**src/rtl/lfsr_pkg.sv**
```systemverilog
// Shared types and defaults for the LFSR sequencer and its datapath.
package lfsr_pkg;

    typedef enum logic [1:0] {
        IDLE = 2'd0,
        RUN  = 2'd1,
        DONE = 2'd2
    } state_t;

    localparam int         DEFAULT_WIDTH = 7;
    localparam logic [6:0] DEFAULT_TAPS  = 7'b1100000;
    localparam logic [6:0] DEFAULT_SEED  = 7'h7F;

endpackage

```
**src/rtl/lfsr_core.sv**
```systemverilog
// Fibonacci LFSR register: shifts toward the MSB with the tap parity entering bit 0.
module lfsr_core #(
    parameter int               WIDTH = 7,
    parameter logic [WIDTH-1:0] TAPS  = 7'b1100000
) (
    input  logic             clk,
    input  logic             rst_n,
    input  logic             load,
    input  logic [WIDTH-1:0] load_val,
    input  logic             step,
    output logic [WIDTH-1:0] state
);

    logic fb;

    assign fb = ^(state & TAPS);

    always_ff @(posedge clk) begin
        if (!rst_n) begin
            state <= '1;
        end else if (load) begin
            state <= load_val;
        end else if (step) begin
            state <= {state[WIDTH-2:0], fb};
        end
    end

endmodule

```
**src/rtl/lfsr_seq_ctrl.sv**
```systemverilog
// Sequencer owning an LFSR: runs a fixed number of shifts or measures the period back to the seed.
// Handshake: start is taken only in IDLE; busy is high while running; done pulses once on completion.
module lfsr_seq_ctrl
    import lfsr_pkg::*;
#(
    parameter int               WIDTH = 7,
    parameter logic [WIDTH-1:0] TAPS  = DEFAULT_TAPS,
    parameter int               CNT_W = 16
) (
    input  logic             clk,
    input  logic             rst_n,
    input  logic             start,
    input  logic             mode,
    input  logic             abort,
    input  logic [WIDTH-1:0] seed,
    input  logic [CNT_W-1:0] steps,
    output logic [WIDTH-1:0] saida,
    output logic             valid,
    output logic             busy,
    output logic             done,
    output logic [CNT_W-1:0] period,
    output logic             overflow
);

    state_t           state;
    logic [WIDTH-1:0] seed_q;
    logic [CNT_W-1:0] steps_q;
    logic [CNT_W-1:0] counter;
    logic             mode_q;

    logic             load;
    logic [WIDTH-1:0] load_val;
    logic             step;
    logic             m1_hit;
    logic             m1_sat;

    // Period end is seen one cycle after the returning shift, so done lands in cycle P+2.
    always_comb begin
        load     = (state == IDLE) && start;
        load_val = (seed == '0) ? '1 : seed;
        m1_hit   = (counter != '0) && (saida == seed_q);
        m1_sat   = (counter == '1);
        step     = 1'b0;
        if ((state == RUN) && !abort) begin
            step = mode_q ? !(m1_hit || m1_sat) : (counter != steps_q);
        end
    end

    lfsr_core #(
        .WIDTH (WIDTH),
        .TAPS  (TAPS)
    ) u_core (
        .clk      (clk),
        .rst_n    (rst_n),
        .load     (load),
        .load_val (load_val),
        .step     (step),
        .state    (saida)
    );

    always_ff @(posedge clk) begin
        if (!rst_n) begin
            state    <= IDLE;
            seed_q   <= '1;
            steps_q  <= '0;
            counter  <= '0;
            mode_q   <= 1'b0;
            valid    <= 1'b0;
            busy     <= 1'b0;
            done     <= 1'b0;
            period   <= '0;
            overflow <= 1'b0;
        end else begin
            valid <= step;
            done  <= 1'b0;
            case (state)
                IDLE: begin
                    if (start) begin
                        seed_q   <= load_val;
                        steps_q  <= steps;
                        mode_q   <= mode;
                        counter  <= '0;
                        period   <= '0;
                        overflow <= 1'b0;
                        busy     <= 1'b1;
                        state    <= RUN;
                    end
                end
                RUN: begin
                    if (abort) begin
                        busy  <= 1'b0;
                        state <= IDLE;
                    end else if (step) begin
                        counter <= counter + 1'b1;
                    end else begin
                        busy  <= 1'b0;
                        done  <= 1'b1;
                        state <= DONE;
                        if (!mode_q || m1_hit) begin
                            period <= counter;
                        end else begin
                            period   <= '1;
                            overflow <= 1'b1;
                        end
                    end
                end
                DONE: begin
                    state <= IDLE;
                end
                default: begin
                    state <= IDLE;
                end
            endcase
        end
    end

endmodule
```
**config.mk**
```make
export PLATFORM = asap7
export DESIGN_NAME = lfsr_seq_ctrl
export DESIGN_NICKNAME = d
export VERILOG_FILES = /design/src/rtl/lfsr_pkg.sv /design/src/rtl/lfsr_core.sv /design/src/rtl/lfsr_seq_ctrl.sv
export SDC_FILE = /design/constraint.sdc
export NUM_CORES = 1
export LEC_CHECK = 0
export BUFFER_PORTS_ARGS = -buffer_cell BUFx2_ASAP7_75t_R
export CORE_UTILIZATION = 55
export CORNER = TC
export DETAILED_ROUTE_END_ITERATION = 12
export PLACE_DENSITY = 0.78
export SYNTH_ARGS = -nofsm -noshare
export SYNTH_HDL_FRONTEND = slang
export SYNTH_HIERARCHICAL = 1
export SYNTH_MINIMUM_KEEP_SIZE = 0
export SYNTH_SLANG_ARGS = --single-unit
```
**constraint.sdc**
```tcl
# times in ps, capacitances in fF
create_clock -name clk -period 930 [get_ports clk]
set_input_delay 46.5 -clock clk [delete_from_list [all_inputs] [get_ports clk]]
set_output_delay 46.5 -clock clk [all_outputs]
set_load 3 [all_outputs]
```
* Word level (Yosys, flattened, before mapping) *
Index checks and enable logic that the tools add are counted.

storage, ports and cells
  flip-flop bits (word level) = 69

cells by class
  bitwise operators = 2
  muxes and demuxes = 27
  add/sub/neg operators = 1
  reduce and logical (&&, ||, !) cells = 21
  equal/unequal tests = 10

operator list
  operator               number
  $mux 16                6
  $pmux 16 s2            2
  $mux 7                 3
  $add 16x1->16 const B  1
  $eq 16x16->1 const B   1
  $ne 16x16->1           1
  $reduce_bool 16->1     1
  $mux 1                 10
  $ne 2x2->1 const B     5
  $reduce_and 4->1       2
  $eq 7x7->1             1
  $logic_not 7->1        1
  $reduce_xor 7->1       1
  $mux 2                 3
  $reduce_and 5->1       1
  $pmux 1 s2             2
  $pmux 2 s2             1
  $reduce_and 2->1       2
  $reduce_bool 2->1      2
  $logic_and 1x1->1      3
  $logic_not 1->1        3
  $ne 3x3->1 const B     1
  $reduce_and 3->1       1
  $reduce_or 3->1        1
  4 further kinds        6

* Logic depth before layout (Yosys ltp) *
Gate-level depths: netlist (run 1).

  depth after elaboration = 9
  depth in mapped cells = 13
  mapped depth without buffers = 10

* Modules after synthesis *
Netlist (run 1), hierarchy kept.

by module, submodules not included
  module         cells each  times used  area an instance (µm²)  sequential area each (µm²)
  lfsr_seq_ctrl  348         1           46.787                  18.079
  lfsr_core      46          1           5.555                   2.041

* Worst setup path after synthesis (run 1) *
OpenSTA, ideal clock, no wires.

  path type = reg2reg
  start point = reg u_core.state[5]
  end point = reg u_core.state[2]
  data arrival time = 349.7 ps
  required time = 909.9 ps
  path slack = 560.2 ps
  setup time = 20.1 ps
  stages on the path, launching flop included = 14
  path through = DFFHQNx1 INVx1 XOR2x2 AND4x1 AND4x1 AO21x2 AO21x1 BUFx6f INVx2 BUFx6f BUFx12f NOR2x1 AO21x1 AO21x1

on the way
  word-level cells in the longest chain between the ends = 7

RTL lines
  what                         line                 text
  from (decl)                  lfsr_core.sv:11      output logic [WIDTH-1:0] state
  from (signal assigned)       lfsr_core.sv:22      state <= load_val;
  from (signal assigned)       lfsr_core.sv:24      state <= {state[WIDTH-2:0], fb};
  $eq 7x7->1                   lfsr_seq_ctrl.sv:41  m1_hit = (counter != '0) && (saida == seed_q);
  $logic_and 1x1->1            lfsr_seq_ctrl.sv:41
  $logic_or 1x1->1             lfsr_seq_ctrl.sv:45  step = mode_q ? !(m1_hit || m1_sat) : (counter != steps_q);
  $logic_not 1->1              lfsr_seq_ctrl.sv:45
  $mux 1                       lfsr_seq_ctrl.sv:45
  $mux 1                       lfsr_seq_ctrl.sv:44  if ((state == RUN) && !abort) begin
  named net step               lfsr_seq_ctrl.sv:33  logic step;
  $reduce_bool 2->1 (no line)  --

The timed path passes the listed nets, and every way through them passes these cells.
A chain may end at the register's enable or synchronous reset.

* Worst setup path after layout (run 1) *
  start point = reg counter[0]
  end point = reg u_core.state[0]

on the way
  word-level cells in the longest chain between the ends = 7
  elaborated cells on any way between the ends = 9

RTL lines
  what                             line                 text
  from (decl)                      lfsr_seq_ctrl.sv:28  logic [CNT_W-1:0] counter;
  from (signal assigned)           lfsr_seq_ctrl.sv:94  counter <= counter + 1'b1;
  $reduce_bool 16->1               lfsr_seq_ctrl.sv:41
  $logic_and 1x1->1                lfsr_seq_ctrl.sv:41
  $logic_or 1x1->1                 lfsr_seq_ctrl.sv:45
  $logic_not 1->1                  lfsr_seq_ctrl.sv:45
  $mux 1 (*)                       lfsr_seq_ctrl.sv:45
  $mux 1 (*)                       lfsr_seq_ctrl.sv:44
  named net step                   lfsr_seq_ctrl.sv:33
  $reduce_bool 2->1 (no line) (*)  --

The timed path passes the listed nets; every way through them passes the cells marked *.

==> results list, run 1 <==
* Area share of the largest cell type after synthesis: 0.384
- Library cell contributing the largest single delay on the critical path: DFFHQNx1_ASAP7_75t_R
* Global-route wire length before repair: 1470 um
* Detail Placement HPWL: 635 um
- Counting every net in the synthesized netlist gives 422.
- Setup violations remaining at the end of the flow were counted as 0.
- Setup Slack @ Placement: 487 ps
- Clock-pin slew was measured on the worst setup and hold paths at 39 ps.
- Number of buffers added on ports: 54
* Fin worst setup slack: 477 ps
- Largest area contributor in the synthesized netlist: DFFHQNx1_ASAP7_75t_R
* Clock root buffer: BUFx2_ASAP7_75t_R
- The H-tree generated during clock tree synthesis spans 3 levels.
* Buffering stage count on the worst path with inverters included: 1
- After routing, the total negative slack on setup checks comes to 0 ps.
* Fraction of the core area covered by cells at the end of the flow: 0.619
- For the worst flop-to-flop path, the logic depth is 8.
- The number of global-route vias before repair is 3282.
- Number of synthesis warnings: 33
* Transition time of the tightest slew-check pin: 206 ps
- In the post-synthesis netlist, the biggest area contributors are DFFHQNx1_ASAP7_75t_R 38%, AO21x1_ASAP7_75t_R 5.0%, XOR2x2_ASAP7_75t_R 4.9%.
* Worst Setup End Kind: flip-flop
* Horizontal die dimension: 11.8 um
- Maximum number of pins on one net before global-route repair: 61
- In the final layout, the share of cells above drive strength 1 is 0.378.
- Counting the buffers created by CTS gives 9.
- Antenna diodes: 0
* Clock Latency Late Sink: 67 ps
- At the end of routability-driven placement, the weighted congestion stood at 0.561.
* Antenna-violating nets left: 0
- Arrival @ worst endpoint: 517 ps
- During I/O placement, the number of pins put on the boundary was 55.
- Unrepaired setup endpoints after global routing: no
- The first routing iteration left 44 violations.
- Final Hold Slack: 5.78 ps
- After detailed placement, the total cell area comes to 55.2 um2.
- The worst pin sits at a relative slew slack of 0.356.
* Post-route non-filler standard cell count: 507
- The worst register-to-register path begins at counter[0].
* Site Rows: 35
- Clock sink count: 69
- The signal on the critical path passes through XOR2x1, AO221x1, OR4x2, OAI21x1, AO21x1, INVx2, OA21x2, AO221x2.
- Number of buffers on the longest clock path: 2
* Number of remaining DRC errors: 0
- On the final layout, the worst clock skew is 7.71 ps.
- The routed layout has 3527 vias.
- Pwr/cell area: 3610 nW/um2
- Final design instance area without fill: 56.9 um2
* Area delta synth->final: 8.69%
- Power comes to 0.205 mW.
- The number of different library cells used by synthesis comes to 38.
* Worst Setup Start Kind: flip-flop
- The initial utilization of the core area, before any placement, comes to 0.570.
* Critical path required time: 994 ps
* Core Footprint: 91.9 um2
- The worst hold path passes through 2 cells.
- Along the worst path, the maximum fanout reaches 20.
* Peak VDD IR: 1130 uV
- Die ar.: 138 um2
* Iteration count of the initial detailed-routing pass: 4
- Final max-slew violation count: 0
- After detailed routing, the average wire length per cell comes to 1.72 um.
- Number of hold-slack violations in the final timing report: 0
- After detailed routing, the total wire length is 873 um.
* Global-route total usage across every layer: 0.0812
- After detailed routing, the number of vias per cell comes to 6.96.
* Async set-reset flop share out of synthesis: 0
- The worst hold path belongs to the class in2reg.
- For this run, the register share of the synthesized area comes to 0.384.
- Number of placed cells counting well taps: 490
* Count of state elements after synthesis: 69
- Final worst path period share: 0.487
* Total congestion overflow: 0
- Most instantiated library cell after synthesis: DFFHQNx1_ASAP7_75t_R
* Crit Reg-Reg Endpoint: u_core/state[0]
- The layout has 523 filler cells.
* Max Fclk: 2210 MHz
- The critical path in this run is classified as reg2reg.
* Number of nets at the end of the flow: 460
- Sorting the synthesized cells by how often they occur yields 69 x DFFHQNx1_ASAP7_75t_R, 43 x INVx1_ASAP7_75t_R, 30 x AO21x1_ASAP7_75t_R, 29 x NAND2x1_ASAP7_75t_R, 20 x AND2x2_ASAP7_75t_R.
- Among all flip-flop cells after synthesis, the most frequent one is DFFHQNx1_ASAP7_75t_R.
* Final worst path period need: 453 ps
- Syn Std Cell Area: 52.3 um2
- Worst hold endpoint: steps_q[10]
* Hold path start: steps[10]
* Max-capacitance violation count: 0
- CTS tree: built
- The run finished with clean final reports.
- A synthesized cell averages 0.133 um2.
- Across all register-to-register paths, the minimum setup slack is 477 ps.
- For this design the static power due to leakage is 47.9 nW.
* Slowest Stage Delay on Critical Path: 91 ps
- In this design, the largest share of critical-path delay is due to compound AO/OA/AOI/OAI gates.
* Number of setup buffers added after CTS: 0
- CTS resizes: 0
- Vertical die dimension: 11.8 um
* Number of cells produced by synthesis: 394
logic make-up after synthesis:
| logic type | share of synthesized area |
|---|---|
| buffers and inverters | 0.106 |
| DFF | 0.384 |
| xor gates and xnor gates | 0.0677 |
| AOI/OAI and AO/OA | 0.239 |
| and+or+nand+nor | 0.203 |
per-layer routing:
| layer | vias up | GRT usage | routed length, um |
|---|---|---|---|
| M7 | - | 0 | 0 |
| M3 | 223 | 0.145 | 386 |
| M4 | 39 | 0.0286 | 86 |
| M6 | 0 | 0 | 0 |
| M2 | 1844 | 0.192 | 356 |
| M1 | 1419 | - | - |
| M5 | 2 | 0.0357 | 43 |
cell usage in the layout, fill, tap and decap left out, types with 2 or more instances in the layout:
cell type              n
AND2x2_ASAP7_75t_R    20
AND3x1_ASAP7_75t_R     5
XOR2x2_ASAP7_75t_R    16
OA211x2_ASAP7_75t_R   17
AND4x1_ASAP7_75t_R     4
AO221x1_ASAP7_75t_R    4
OR3x1_ASAP7_75t_R     19
OAI21x1_ASAP7_75t_R   13
INVx5_ASAP7_75t_R      3
AND5x1_ASAP7_75t_R     2
OR4x1_ASAP7_75t_R      3
AOI21x1_ASAP7_75t_R    2
NAND2x1_ASAP7_75t_R   29
DFFHQNx1_ASAP7_75t_R  69
AO32x1_ASAP7_75t_R    13
NOR3x1_ASAP7_75t_R     2
XNOR2x2_ASAP7_75t_R    5
BUFx2_ASAP7_75t_R     64
INVx1_ASAP7_75t_R     43
AO21x1_ASAP7_75t_R    30
OR5x1_ASAP7_75t_R      2
OR2x2_ASAP7_75t_R     15
INVx2_ASAP7_75t_R      4
OAI22x1_ASAP7_75t_R   17
NOR2x1_ASAP7_75t_R    12
INVx3_ASAP7_75t_R      4
OR4x2_ASAP7_75t_R      2
OA21x2_ASAP7_75t_R     9
area by class of cell:
| type | count | area (um2) | share of cell area |
|---|---|---|---|
| Timing Repair Buffer | 56 | 4.10 | 0.0720 |
| Tap cell | 70 | 2.04 | 0.0359 |
| Clock inverter | 6 | 0.525 | 0.00923 |
| Multi-Input combinational cell | 247 | 26.7 | 0.469 |
| Inverter | 49 | 2.33 | 0.0410 |
| Clock buffer | 10 | 1.09 | 0.0192 |
| Sequential cell | 69 | 20.1 | 0.354 |
registers in the layout (all words and copies together) (netlist names):
name / flops
overflow: 1
counter: 16
u_core/state: 7
state: 2
busy: 1
mode_q: 1
period: 16
steps_q: 16
valid: 1
seed_q: 7
done: 1
what timing repair did:
item                                    4_1_cts  5_1_grt
hold buffers                                  0        1
endpoints found under the hold margin         0        1
endpoints found under the setup margin        0        0
worst max path at each step:
stage | cells past startpoint | end | startpoint | slack [ps]
global placement | 8 | u_core/state[0] | counter[0] | 493
global route | 8 | u_core/state[0] | counter[0] | 466
floorplan | 13 | u_core/state[2] | u_core/state[5] | 560
detailed placement | 8 | u_core/state[0] | counter[0] | 487
finish | 8 | u_core/state[0] | counter[0] | 477
CTS | 8 | u_core/state[0] | counter[0] | 481
worst register-to-register path, stage delays in order (launching register included):
cell and delay, ps:
DFFHQNx1_ASAP7_75t_R 91, XOR2x1_ASAP7_75t_R 38, AO221x1_ASAP7_75t_R 33, OR4x2_ASAP7_75t_R 46, OAI21x1_ASAP7_75t_R 23, AO21x1_ASAP7_75t_R 80
INVx2_ASAP7_75t_R 65, OA21x2_ASAP7_75t_R 43, AO221x2_ASAP7_75t_R 33
report_power, final:
group,switching [mW],internal [mW],total [mW]
sequential,0.00702,0.0947,0.102
clock,0.0347,0.0237,0.0584
combinational,0.0204,0.0249,0.0453
total,0.0621,0.143,0.205
No activity file was read; power rests on OpenSTA's default activity.
==> inputs of run 2 (changes only) <==
==> constraint.sdc (replaced) <==
# times in ps, capacitances in fF
create_clock -name clk -period 470 [get_ports clk]
set_input_delay 23.5 -clock clk [delete_from_list [all_inputs] [get_ports clk]]
set_output_delay 23.5 -clock clk [all_outputs]
set_load 3 [all_outputs]
==> run 2 against run 1 <==
Clock-buffer cell count grew 5. Largest cell class unchanged. Combinational power rose by 110%. Clock skew is 1.2 ps lower. Largest power group unchanged.
==> results list, run 2 (synthesis results as in run 1) <==
- The final max-slew violation count is 0 (unchanged).
* Result of the run: complete, no violations (unchanged)
* Setup_tns: 0 ps (unchanged)
* Fin worst setup slack: 95.3 ps (was 477 ps)
* Transition time of the tightest slew-check pin: 125 ps (was 206 ps)
- The detailed router's first-iteration violation count was 78 (was 44).
- The endpoint kind of the worst setup timing path is a flip-flop (unchanged).
- The quantity of gates resized following cts came to 0 (unchanged).
- Arrival @ worst endpoint: 424 ps (was 517 ps)
- Commonest non-fill, non-tap cells in the layout: 93 x BUFx2_ASAP7_75t_R, 69 x DFFHQNx1_ASAP7_75t_R, 43 x INVx1_ASAP7_75t_R, 30 x AO21x1_ASAP7_75t_R, 29 x NAND2x1_ASAP7_75t_R (was 69 x DFFHQNx1_ASAP7_75t_R, 64 x BUFx2_ASAP7_75t_R, 43 x INVx1_ASAP7_75t_R, 30 x AO21x1_ASAP7_75t_R, 29 x NAND2x1_ASAP7_75t_R)
- The vertical die dimension was 11.8 um (unchanged).
- The maximum fanout along the worst path is 19 (was 20).
- Setup Slack @ Placement: 106 ps (was 487 ps)
- The detailed-route via count is 3580 (was 3527).
- Via count of the first global-routing pass: 3387 (was 3282)
- The total count of hold-check failures in the final report is 0 (unchanged).
- The detailed-route wire length came to 910 um (was 873 um).
* Post-route non-filler standard cell count: 538 (was 507)
- The design area came to 60.2 um2 (was 56.9 um2).
- The number of fill cells was 484 (was 523).
- The horizontal die dimension is 11.8 um (unchanged).
* Post-layout power: 0.467 mW (was 0.205 mW)
* Total congestion overflow: 0 (unchanged)
* CTS tree: built (unchanged)
- The overall die area was 138 um2 (unchanged).
- Unrepaired setup endpoints after global routing: no (unchanged)
* Number of buffers added on ports: 54 (unchanged)
- The last weighted congestion value of the routability-driven placer was 0.544 (was 0.561).
- The total CTS buffers came to 9 (unchanged).
* Cell Area, Placed: 55.4 um2 (was 55.2 um2)
- Clk pin slew, worst setup/hold paths: 39 ps (about the same)
- Peak VDD IR: 2380 uV (was 1130 uV)
- The kind of critical path was reg2reg (unchanged).
- The data required time at the worst endpoint is 519 ps (was 994 ps).
* Final worst path period need: 375 ps (was 453 ps)
* Detail Placement HPWL: 638 um (was 635 um)
- The commonest non-fill, non-tap cell in the layout is BUFx2_ASAP7_75t_R (was DFFHQNx1_ASAP7_75t_R).
- The kind of launch point of the worst setup path was a flip-flop (unchanged).
- Largest registers: counter x16, period x16, steps_q x16 (unchanged)
* Antenna-violating nets left: 0 (unchanged)
- The static leakage came to 51.9 nW (was 47.9 nW).
* Fraction of layout instances using a drive strength above 1: 0.419 (was 0.378)
* Site Rows: 35 (unchanged)
- The number of buffers between clock root and the deepest sink came to 2 (unchanged).
- Boundary pin count: 55 (unchanged)
- The total global routing track utilization was 0.0831 (was 0.0812).
- Antenna diodes: 0 (unchanged)
- Count of endpoints failing setup in the final report: 0 (unchanged)
* Clock root buffer: BUFx2_ASAP7_75t_R (unchanged)
- The number of nets in the finished design is 491 (was 460).
- Final worst path period share: 0.797 (was 0.487)
- The cell total after placement is 492 (was 490).
* Avg Vias per Cell: 6.65 (was 6.96)
* Max Fclk: 2670 MHz (was 2210 MHz)
- The number of H-tree levels is 3 (unchanged).
- HP Class: in2reg (unchanged)
* Maximum number of pins on one net before global-route repair: 61 (unchanged)
- Clock Latency Late Sink: 65 ps (was 67 ps)
- Clock sink count: 69 (unchanged)
- The starting density of the core is 0.570 (unchanged).
- The placeable core area came to 91.9 um2 (unchanged).
* Number of remaining DRC errors: 0 (unchanged)
- The clock skew was 6.50 ps (was 7.71 ps).
- Pwr/cell area: 7750 nW/um2 (was 3610 nW/um2)
* WL/cell: 1.69 um (was 1.72 um)
- The area added between synthesis and finish was 15.0% (was 8.69%).
- Max-capacitance violation count: 0 (unchanged)
- Iteration count of the initial detailed-routing pass: 3 (was 4)
- The wire length of the first global-routing pass was 1520 um (was 1470 um).
- The tightest slew margin relative to the limit was 0.609 (was 0.356).
-- run 2: critical path, cell delays in order, from the launching register on --
cell and delay, ps:
DFFHQNx1_ASAP7_75t_R 95, AND4x1_ASAP7_75t_R 44, AND5x1_ASAP7_75t_R 44, NAND2x1_ASAP7_75t_R 13, AO21x2_ASAP7_75t_R 30, AO21x1_ASAP7_75t_R 28
BUFx3_ASAP7_75t_R 35, OR5x1_ASAP7_75t_R 54, OAI21x1_ASAP7_75t_R 10
-- run 2: cell type report --
cell class	count	area, um2	share of cell area
Multi-Input combinational cell	247	26.7	0.443
Sequential cell	69	20.1	0.334
Timing Repair Buffer	87	6.44	0.107
Clock buffer	15	2.49	0.0414
Inverter	49	2.33	0.0388
Tap cell	70	2.04	0.0339
Clock inverter	1	0.0729	0.00121
-- run 2: final timing paths --
| path | depth (start not counted) | slack, ps | to | from |
|---|---|---|---|---|
| worst max-delay path | 8 | 95 | counter[9] | counter[0] |
| worst min-delay path | 3 | 4 | seed_q[5] | seed[5] |
| worst max register to register | 8 | 95 | counter[9] | counter[0] |
| worst min register to register | 1 | 50 | period[10] | period[10] |
-- run 2: report_power, final --
group          total (mW)  switching, mW  internal (mW)
Combinational      0.0945         0.0418         0.0527
Sequential          0.201         0.0140          0.187
Clock               0.171         0.0662          0.105
-- run 2: layer usage --
layer  part of all wire  up-vias  routed length [um]  global-route usage
M1                    -     1481                   -                   -
M2                 0.41     1867                 373               0.192
M3                 0.46      188                 422               0.157
M4                0.085       44                  77              0.0266
M5                0.041        0                  37              0.0315
M6                    0        0                   0                   0
M7                    0        -                   0                   0
-- run 2: through the flow --
| stage | utilization | hold slack (ps) |
|---|---|---|
| 2_1_floorplan | - | 42.9 |
| 3_5_place_dp | 0.603 | 52.1 |
| 5_1_grt | 0.655 | 0.0993 |
| 3_3_place_gp | 0.603 | 51.7 |
| 4_1_cts | 0.643 | 0.0434 |
| 6_report | 0.655 | 3.56 |
-- run 2: repair_timing --
item,CTS,global route
setup buffers,0,0
hold buffers,14,16
hold endpoints to repair,14,16
==> inputs of run 3 (changes only) <==
==> constraint.sdc (replaced) <==
# times in ps, capacitances in fF
create_clock -name clk -period 360 [get_ports clk]
set_input_delay 18 -clock clk [delete_from_list [all_inputs] [get_ports clk]]
set_output_delay 18 -clock clk [all_outputs]
set_load 3 [all_outputs]
==> run 3 against run 2 <==
Register-to-register slack got worse by 87 ps. Flip-flop and latch count did not move. Critical path depth unchanged. First-iteration DRC count increased by 69%. Critical path type unchanged. Critical endpoint is now counter[8]. Largest cell class unchanged.
==> results list, run 3 (synthesis results as in run 1) <==
- The endpoint kind of the worst setup timing path is a flip-flop (unchanged).
* Die ar.: 138 um2 (unchanged)
- Total congestion overflow: 0 (unchanged)
* Number of hold-slack violations in the final timing report: 0 (unchanged)
* Final max-slew violation count: 0 (unchanged)
- Library cell contributing the largest single delay on the critical path: DFFHQNx2_ASAP7_75t_R (was DFFHQNx1_ASAP7_75t_R)
* Number of placed cells counting well taps: 506 (was 492)
* Buffering stage count on the worst path with inverters included: 1 (unchanged)
- R2R setup slack: 8 ps (was 95 ps)
* Fraction of the core area covered by cells at the end of the flow: 0.662 (was 0.655)
* Maximum number of pins on one net before global-route repair: 46 (was 61)
* Count of endpoints failing setup in the final report: 0 (unchanged)
- The clock sink count was 69 (unchanged).
* Number of remaining DRC errors: 0 (unchanged)
- Via count of the routed design: 3713 (was 3580)
- The final HPWL from detailed placement was 687 um (was 638 um).
- The fraction of power spent switching nets was 0.284 (was 0.261).
- Number of buffers on the longest clock path: 2 (unchanged)
- The number of nets in the finished design was 511 (was 491).
- Global-route total usage across every layer: 0.0865 (was 0.0831)
- Avg Vias per Cell: 6.65 (about the same)
* Initial Utilization: 0.570 (unchanged)
- The number of maximum-capacitance violations came to 0 (unchanged).
- Area used by multi-input combinational logic: 26.7 um2 (unchanged)
- The upper clock frequency limit came to 2840 MHz (was 2670 MHz).
- The number of global-route vias before repair is 3507 (was 3387).
- The slew at the pin closest to its max-slew limit came to 144 ps (was 125 ps).
* Commonest non-fill, non-tap cells in the layout: 103 x BUFx2_ASAP7_75t_R, 68 x DFFHQNx1_ASAP7_75t_R, 40 x INVx1_ASAP7_75t_R, 30 x AO21x1_ASAP7_75t_R, 29 x NAND2x1_ASAP7_75t_R (was 93 x BUFx2_ASAP7_75t_R, 69 x DFFHQNx1_ASAP7_75t_R, 43 x INVx1_ASAP7_75t_R, 30 x AO21x1_ASAP7_75t_R, 29 x NAND2x1_ASAP7_75t_R)
- Largest registers: counter x16, period x16, steps_q x16 (unchanged).
- Antenna-violating nets left: 0 (unchanged)
* Fill count: 508 (was 484)
- Most frequent standard cell in the layout excluding fill and tap cells: BUFx2_ASAP7_75t_R (unchanged)
- Final worst path period share: 0.977 (was 0.797)
* Unrepaired setup endpoints after global routing: yes (was no)
- The area of all sequential standard cells is 20.1 um2 (about the same).
* Peak VDD IR: 2870 uV (was 2380 uV)
- Clock share of power: 0.251 (was 0.366)
- Critical path required time: 410 ps (was 519 ps)
* Clk pin slew, worst setup/hold paths: 32 ps (was 39 ps)
- Arrival @ worst endpoint: 401 ps (was 424 ps)
- Horizontal die dimension: 11.8 um (unchanged)
- Ordered list of cells on the worst path: XOR2x2, OR4x1, OR5x1, OAI21x1, AO21x1, BUFx3, AO32x1, OA21x2 (was AND4x1, AND5x1, NAND2x1, AO21x2, AO21x1, BUFx3, OR5x1, OAI21x1)
- The switching power total was 0.149 mW (was 0.122 mW).
- The wire length of the first global-routing pass is 1560 um (was 1520 um).
- Setup_tns: 0 ps (unchanged)
- Initial detailed-routing violation count: 132 (was 78)
* Pwr/cell area: 8640 nW/um2 (was 7750 nW/um2)
* Result of the run: complete, no violations (unchanged)
- The kind of critical path is reg2reg (unchanged).
- The layout cell share with drive strength beyond 1 was 0.451 (was 0.419).
* Slew Limit Headroom: 0.550 (was 0.609)
- The placeable core area was 91.9 um2 (unchanged).
- The antenna diode count came to 0 (unchanged).
- The buffer count from post-CTS setup fixing was 0 (unchanged).
* Site Rows: 35 (unchanged)
* Routed WL: 945 um (was 910 um)
- CTS tree: built (unchanged)
- Internal Dissipation: 0.376 mW (was 0.345 mW)
- The final hold slack is 2.78 ps (was 3.56 ps).
- Iteration count of the initial detailed-routing pass: 4 (was 3)
- Combinational share of power: 0.254 (was 0.202)
- Final worst path period need: 352 ps (was 375 ps)
* Post-route non-filler standard cell count: 558 (was 538)
* Vertical die dimension: 11.8 um (unchanged)
- The number of buffers inserted by port buffering is 54 (unchanged).
- The static leakage was 53.0 nW (was 51.9 nW).
- HP Class: in2reg (unchanged)
* Worst Skew: 6.06 ps (was 6.50 ps)
- Number of buffers added by the clock tree synthesis step: 9 (unchanged)
- The kind of launch point of the worst setup path is a flip-flop (unchanged).
- The master cell of the clock root buffer is BUFx2_ASAP7_75t_R (unchanged).
- The sequential cell fraction of total power came to 0.495 (was 0.432).
- The source-to-sink clock delay at the later pin of the worst-skew pair is 63 ps (was 65 ps).
- The cell class contributing the biggest share of worst-path delay was compound AO/OA/AOI/OAI gates (was simple AND/OR/NAND/NOR gates).
* Area delta synth->final: 16.2% (was 15.0%)
- The critical path's largest stage delay came to 78 ps (was 95 ps).
* Clock H-tree levels: 3 (unchanged)
- The last weighted congestion value of the routability-driven placer came to 0.561 (was 0.544).
* WL/cell: 1.69 um (about the same)
- The number of top-level design ports was 55 (unchanged).
- The maximum fanout along the worst path was 13 (was 19).
run 3: tightest hold or removal path, cell delays in order:
cell and delay, ps:
BUFx2_ASAP7_75t_R 17, OR3x1_ASAP7_75t_R 26, AO21x1_ASAP7_75t_R 21
run 3: path summary, 6_finish.rpt:
kind	cells past startpoint	from	to
max	8	counter[6]	counter[8]
max reg2reg	8	counter[6]	counter[8]
min reg2reg	1	period[4]	period[4]
min	3	seed[4]	seed_q[4]
run 3: metrics by stage:
stage                     cell area, um2  setup slack (ps)  power, mW
after global placement              56.8              14.7      0.395
after floorplan                     52.4              2.22      0.382
after detailed placement            56.8              9.80      0.396
after CTS                           60.7              4.97      0.526
final                               60.8              8.26      0.525
after global routing                60.8             -1.43      0.540
run 3: final cells by class:
type / count / share of cell area
clock buffer: 16 / 0.0228
tap: 70 / 0.0336
sequential: 69 / 0.331
timing repair buffer: 107 / 0.134
inverter: 49 / 0.0393
multi-input combinational: 247 / 0.439
run 3: power groups by stage:
stage               Clock, mW  Sequential, mW  Combinational [mW]
floorplan                   0           0.266               0.116
global placement            0           0.269               0.126
detailed placement          0           0.270               0.126
CTS                     0.133           0.260               0.133
global route            0.140           0.261               0.139
finish                  0.132           0.260               0.133
run 3: metal layers:
layer  global-route usage  wire length (um)  vias to the layer above  share of wire
M7                      0                 0                        -              0
M6                      0                 2                        0         0.0021
M5                 0.0309                37                        3          0.039
M4                 0.0292                79                       35          0.084
M3                  0.166               442                      182           0.47
M2                  0.198               383                     1972           0.41
M1                      -                 -                     1521              -
run 3: what timing repair did:
item / CTS / global route
endpoints found under the setup margin: 0 / 7
hold buffers: 35 / 1
resized for setup: 0 / 2
hold endpoints to repair: 22 / 1
